[src/rtl/uart_tx_ctrl.sv]
// UART transmit frame controller: serialises a parallel payload LSB-first and
// steers the downstream registered 4:1 line mux through start/data/parity/stop.
module uart_tx_ctrl #(
    parameter int DATA_WIDTH = 8
) (
    input  logic                  clk,
    input  logic                  rst,
    input  logic [DATA_WIDTH-1:0] p_data,
    input  logic                  data_valid,
    input  logic                  par_en,
    input  logic                  par_typ,
    output logic [1:0]            mux_sel,
    output logic                  ser_data,
    output logic                  par_bit,
    output logic                  busy
);

    localparam int CNT_W = (DATA_WIDTH > 2) ? $clog2(DATA_WIDTH) : 1;

    localparam logic [1:0] SEL_START  = 2'b00;
    localparam logic [1:0] SEL_STOP   = 2'b01;
    localparam logic [1:0] SEL_DATA   = 2'b10;
    localparam logic [1:0] SEL_PARITY = 2'b11;

    typedef enum logic [2:0] {
        ST_IDLE,
        ST_START,
        ST_DATA,
        ST_PARITY,
        ST_STOP
    } state_t;

    state_t                state_reg, state_next;
    logic [DATA_WIDTH-1:0] shift_reg, shift_next;
    logic [CNT_W-1:0]      cnt_reg, cnt_next;
    logic                  par_bit_reg, par_bit_next;
    logic                  par_en_reg, par_en_next;

    logic                  accept;
    logic                  last_bit;
    logic                  par_calc;
    logic [DATA_WIDTH-1:0] par_chain;

    // Running XOR across the payload; the final tap is the even parity.
    assign par_chain[0] = p_data[0];
    generate
        for (genvar gi = 1; gi < DATA_WIDTH; gi++) begin : g_par
            assign par_chain[gi] = par_chain[gi-1] ^ p_data[gi];
        end
    endgenerate

    assign par_calc = par_chain[DATA_WIDTH-1] ^ par_typ;

    // STOP is non-busy so a waiting request starts the next frame with no gap.
    assign accept   = data_valid && ((state_reg == ST_IDLE) || (state_reg == ST_STOP));
    assign last_bit = (cnt_reg == CNT_W'(DATA_WIDTH - 1));

    always_ff @(posedge clk or posedge rst) begin
        if (rst) begin
            state_reg   <= ST_IDLE;
            shift_reg   <= '0;
            cnt_reg     <= '0;
            par_bit_reg <= 1'b0;
            par_en_reg  <= 1'b0;
        end else begin
            state_reg   <= state_next;
            shift_reg   <= shift_next;
            cnt_reg     <= cnt_next;
            par_bit_reg <= par_bit_next;
            par_en_reg  <= par_en_next;
        end
    end

    always_comb begin
        state_next   = state_reg;
        shift_next   = shift_reg;
        cnt_next     = cnt_reg;
        par_bit_next = par_bit_reg;
        par_en_next  = par_en_reg;

        case (state_reg)
            ST_IDLE, ST_STOP: begin
                if (accept) begin
                    state_next   = ST_START;
                    shift_next   = p_data;
                    par_bit_next = par_calc;
                    par_en_next  = par_en;
                    cnt_next     = '0;
                end else begin
                    state_next = ST_IDLE;
                end
            end
            ST_START: begin
                state_next = ST_DATA;
            end
            ST_DATA: begin
                shift_next = {1'b0, shift_reg[DATA_WIDTH-1:1]};
                if (last_bit) begin
                    cnt_next   = '0;
                    state_next = par_en_reg ? ST_PARITY : ST_STOP;
                end else begin
                    cnt_next = cnt_reg + CNT_W'(1);
                end
            end
            ST_PARITY: begin
                state_next = ST_STOP;
            end
            default: begin
                state_next = ST_IDLE;
            end
        endcase
    end

    always_comb begin
        mux_sel = SEL_STOP;
        busy    = 1'b0;
        case (state_reg)
            ST_START: begin
                mux_sel = SEL_START;
                busy    = 1'b1;
            end
            ST_DATA: begin
                mux_sel = SEL_DATA;
                busy    = 1'b1;
            end
            ST_PARITY: begin
                mux_sel = SEL_PARITY;
                busy    = 1'b1;
            end
            default: begin
                mux_sel = SEL_STOP;
                busy    = 1'b0;
            end
        endcase
    end

    assign ser_data = shift_reg[0];
    assign par_bit  = par_bit_reg;

endmodule

[config.mk]
export PLATFORM = ihp-sg13g2
export DESIGN_NAME = uart_tx_ctrl
export DESIGN_NICKNAME = d
export VERILOG_FILES = /design/src/rtl/uart_tx_ctrl.sv
export SDC_FILE = /design/constraint.sdc
export NUM_CORES = 1
export LEC_CHECK = 0
export BUFFER_PORTS_ARGS = -buffer_cell sg13g2_buf_4
export CAP_MARGIN = 20
export CELL_PAD_IN_SITES_DETAIL_PLACEMENT = 1
export CELL_PAD_IN_SITES_GLOBAL_PLACEMENT = 2
export CORE_AREA = 18 18 81 84
export CTS_BUF_LIST = sg13g2_buf_8
export DETAILED_ROUTE_END_ITERATION = 8
export DIE_AREA = 0 0 99 102
export PLACE_DENSITY_LB_ADDON = 0.1
export SYNTH_ARGS = -nofsm -noshare
export SYNTH_HDL_FRONTEND = slang
export SYNTH_SLANG_ARGS = --single-unit
[constraint.sdc]
create_clock -name clk -period 2.4 [get_ports clk]
set_input_delay 0.48 -clock clk [delete_from_list [all_inputs] [get_ports clk]]
set_output_delay 0.48 -clock clk [all_outputs]
set_load 0.01 [all_outputs]
Yosys cells after proc, flatten, opt, wreduce, memory -nomap -nowiden
Cells that the tools add are included.

word-level totals
  bits of input ports = 13
  output and inout bits = 5
  bits in registers = 16
  word-level logic and storage cells = 40

operators by class
  multiplexer cells = 11
  $add $sub $neg = 1
  reduce and logical (&&, ||, !) cells = 8
  bitwise gates (word level) = 8
  eq/ne operators = 7

operators with widths
  kind                                                  number
  one-hot mux 8 bit (2 select lines)                    1
  2-to-1 mux 3 bit                                      4
  one-hot mux 3 bit (4 select lines)                    1
  2-to-1 mux 8 bit                                      1
  XOR 1 bit                                             8
  equality test 3 x 2 -> 1 bit (second input constant)  2
  equality test 3 bit (second input constant)           2
  one-hot mux 2 bit (3 select lines)                    1
  one-hot mux 3 bit (2 select lines)                    1
  != test 2 bit (second input constant)                 2
  AND reduction 2 bit                                   2
  adder 3 x 1 -> 3 bit (second input constant)          1
  equality test 3 x 1 -> 1 bit (second input constant)  1
  logical NOT 3 bit                                     1
  OR reduction 3 bit                                    1
  2-to-1 mux 1 bit                                      2
  nonzero test 2 bit                                    1
  OR reduction 2 bit                                    1
  logical AND 1 bit                                     1
  logical OR 1 bit                                      1

Depth between registers and ports, before layout
  depth after elaboration = 8
  depth in mapped cells = 6
  mapped depth without buffers = 5

Least setup slack after synthesis
Ideal clock, no wire load.

  path kind = input to register
  start point = in p_data[7]
  end point = reg par_bit_reg (netlist: par_bit)
  buffers on the path = 0
  library setup time = 0.128 ns
  stages on the path = 5
  arrival time = 0.943 ns
  setup slack = 1.329 ns
  required time = 2.272 ns
  cell sequence = xnor2_1 -> xnor2_1 -> xnor2_1 -> xnor2_1 -> o21ai_1

between the ends
  cells in the longest elaborated chain, start to end = 2

RTL lines
  element                 RTL line  source
  start: declaration      8         input logic [DATA_WIDTH-1:0] p_data,
  XOR 1 bit               48        assign par_chain[gi] = par_chain[gi-1] ^ p_data[gi];
  XOR 1 bit               52        assign par_calc = par_chain[DATA_WIDTH-1] ^ par_typ;
  end signal: assignment  69        par_bit_reg <= par_bit_next;
  end: declaration        36        logic par_bit_reg, par_bit_next;

Every way passes these cells.
A chain may end at the register's enable or synchronous reset.

Worst setup path in the final report
  start point = reg state_reg[0]
  end point = out mux_sel[0]

between the ends
  cells in the longest elaborated chain, start to end = 2
  elaborated cells on any way between the ends = 4
  those cells by class = eq/ne: 3; mux: 1

RTL lines
  element                                                                       RTL line  source
  start: declaration                                                            33        state_t state_reg, state_next;
  start signal: assignment                                                      66        state_reg <= state_next;
  equality test 3 x 2 -> 1 bit or equality test 3 x 1 -> 1 bit (tied branches)  117       case (state_reg)
  one-hot mux 2 bit (3 select lines) *                                          117
  end: declaration                                                              12        output logic [1:0] mux_sel,

Mark *: on every way between the ends. The rest lies on a longest branch, timed or not.

==> results.ini <==
[outcome]
status = completed

[job]
drv_cap = 0

[clocking]
cts_setup_buffers = 0
clkSlewWorstSetupHoldPaths_ns = 0.02
post_cts_hold_buffer_count = 0
ctsResizeCount = 0
worst_skew_pair.late_latency_ns = 0.14
cts_buffer_depth = 2
cts_sinks = 16
h-tree-depth = 2
root_buffer = buf_8
tritoncts = built
cts-buffers-inserted = 5

[routing]
vias = 602
drc_errors = 0
routed_wl_mm = 2.73
wl_per_cell_um = 26.8
route.detailed.vias_per_inst = 5.90
dr.pass1.iters = 2
drtIter0Drc = 25
ant_nets = 0

[pwr]
p_leak_nw = 135
p_per_area_mw_per_mm2 = 640
vdd_drop_max_mv = 1.95

[cells_and_area]
nNetsFinal = 117
largest_reg_flops = 8
multi_input_area_um2 = 724
fin_util = 0.479
drive_gt1_frac = 0.343
area_growth_pct = 23.9
antennaDiodeCount = 0
seqCellArea_um2 = 784
fillers = 270

[floorplanning]
rows = 17
io_pins = 18
core-area_mm2 = 0.00401
start_util = 0.386
die-width_um = 99
taps = 0
dieArea_mm2 = 0.0101
die_h_um = 102

[timing]
fin_crit_sh = 0.494
drv_slew = 0
drv_fanout = 0
setup-tns-final_ns = 0
setup_viol = 0
period_minus_slack_ns = 1.19
hold_violations = 0
worst_slack_ns = 1.21
slew_headroom = 0.904
rsz0062_at_grt = false
worstMarginPinSlew_ns = 0.240
max_clock_freq_ghz = 0.844
fin_skew_ns = 0.000870

[setup_path]
path_max_fanout = 6
cp.required_ns = 1.92
endpoint_kind = output port
cp_slowest_cell = dfrbpq_1
worstSetupPathType = reg -> out
path_delay_family = flip-flops
worst_setup_path_start_kind = flop
cp.arrival_ns = 0.71
critPathBufInv = 1
cp_cell_sequence = nand2b_1 -> a21o_1 -> buf_4
max_stage_delay_ns = 0.25

[grt]
grt_max_degree = 9
antenna_found_initial = 0
overflow = 0
grt_pass1_vias = 658
grt_usage = 0.0426
grt_pass1_wl_mm = 4.28

[logic_synthesis]
syn_area_mm2 = 0.00155
synth_seq_cells = 16
synth_warnings = 1
netlist_instances = 77
avgSynthCellArea_um2 = 20.1
synth_fp_nets = 90
ys_types = 19
yosysSeqAreaShare = 0.506

[worst_hold_path]
hold_path.class = reg -> reg

[placement]
hpwl_mm = 2.09
io_buffer_count = 17
routabilityCongestion = 0.453
place_ws_ns = 1.12

-- cell type report --
class,count,share of cell area
flip-flops and latches,16,0.408
inverters,3,0.00945
multi-input cells,57,0.377
repair buffers,21,0.144
clock buffers,5,0.0614
-- metrics by stage --
step / power, mW / std cells / instance area (um^2) / hold WS, ns
CTS: 1.24 / 102 / 1920 / 0.290
global placement: 1.00 / 97 / 1800 / 0.276
global route: 1.30 / 102 / 1920 / 0.298
floorplan: 0.885 / 77 / 1550 / 0.270
detailed placement: 1.01 / 97 / 1800 / 0.284
finish: 1.23 / 102 / 1920 / 0.286
-- worst paths after layout --
path                       slack, ns            to  cells after the start    startpoint
hold / removal                  0.29       par_bit                      2       par_bit
setup / recovery                1.21    mux_sel[0]                      3  state_reg[0]
setup reg to reg                1.34  shift_reg[3]                      5  state_reg[1]
min in group asynchronous       0.56  shift_reg[0]                      2           rst
hold reg to reg                 0.29       par_bit                      2       par_bit
max in group asynchronous       1.54       par_bit                      3           rst
-- metal layers --
metal | part of all wire | global-route usage | vias to the layer above | routed length (um)
Metal5 | 0 | 0 | - | 0
Metal4 | 0.0044 | 0 | 0 | 12
Metal3 | 0.41 | 0.0669 | 4 | 1120
Metal2 | 0.58 | 0.107 | 272 | 1600
Metal1 | - | - | 326 | -
-- where the power goes --
part	total [mW]	internal [mW]	switching [mW]
logic	0.404	0.249	0.155
registers	0.595	0.533	0.0614
clock network	0.230	0.153	0.0771
total	1.23	0.935	0.294
-- worst register-to-register path: cells and delay by family, from the launching register on --
kind | cells | stage delay (ns)
buffers and inverters | 1 | 0.17
and+or+nand+nor | 2 | 0.26
DFF | 1 | 0.23
muxes | 2 | 0.29
-- layout by cell type (no fill, tap or decap), drive strengths merged --
master	synthesis	routed
o21ai	6	6
buf	1	26
a21oi	4	4
inv	3	3
xor2	1	1
xnor2	7	7
nand3	3	3
a22oi	1	1
mux2	16	16
nand2b	5	5
nor2	6	6
dfrbpq	16	16
nor2b	1	1
a21o	1	1
nand2	6	6
-- logic make-up (layout without fill, tap and decap cells) --
group / after synthesis / count (layout) / synth area share
XOR/XNOR: 8 / 8 / 0.0749
AND/OR/NAND/NOR: 21 / 21 / 0.118
flip-flops: 16 / 16 / 0.506
buffers and inverters: 4 / 29 / 0.0269
multiplexers: 16 / 16 / 0.197
AO/OA/AOI/OAI: 12 / 12 / 0.0773
-- Yosys cell counts, drive strengths merged --
| library cell | number | area share |
|---|---|---|
| inv | 3 | 0.012 |
| a22oi | 1 | 0.0070 |
| nand2b | 5 | 0.036 |
| a21oi | 4 | 0.027 |
| nand3 | 3 | 0.018 |
| xor2 | 1 | 0.0094 |
| nor2 | 6 | 0.028 |
| buf | 1 | 0.015 |
| xnor2 | 7 | 0.066 |
| dfrbpq | 16 | 0.51 |
| a21o | 1 | 0.0082 |
| o21ai | 6 | 0.035 |
| nor2b | 1 | 0.0082 |
| mux2 | 16 | 0.20 |
| nand2 | 6 | 0.028 |
Power figures use the tool's default switching activity.
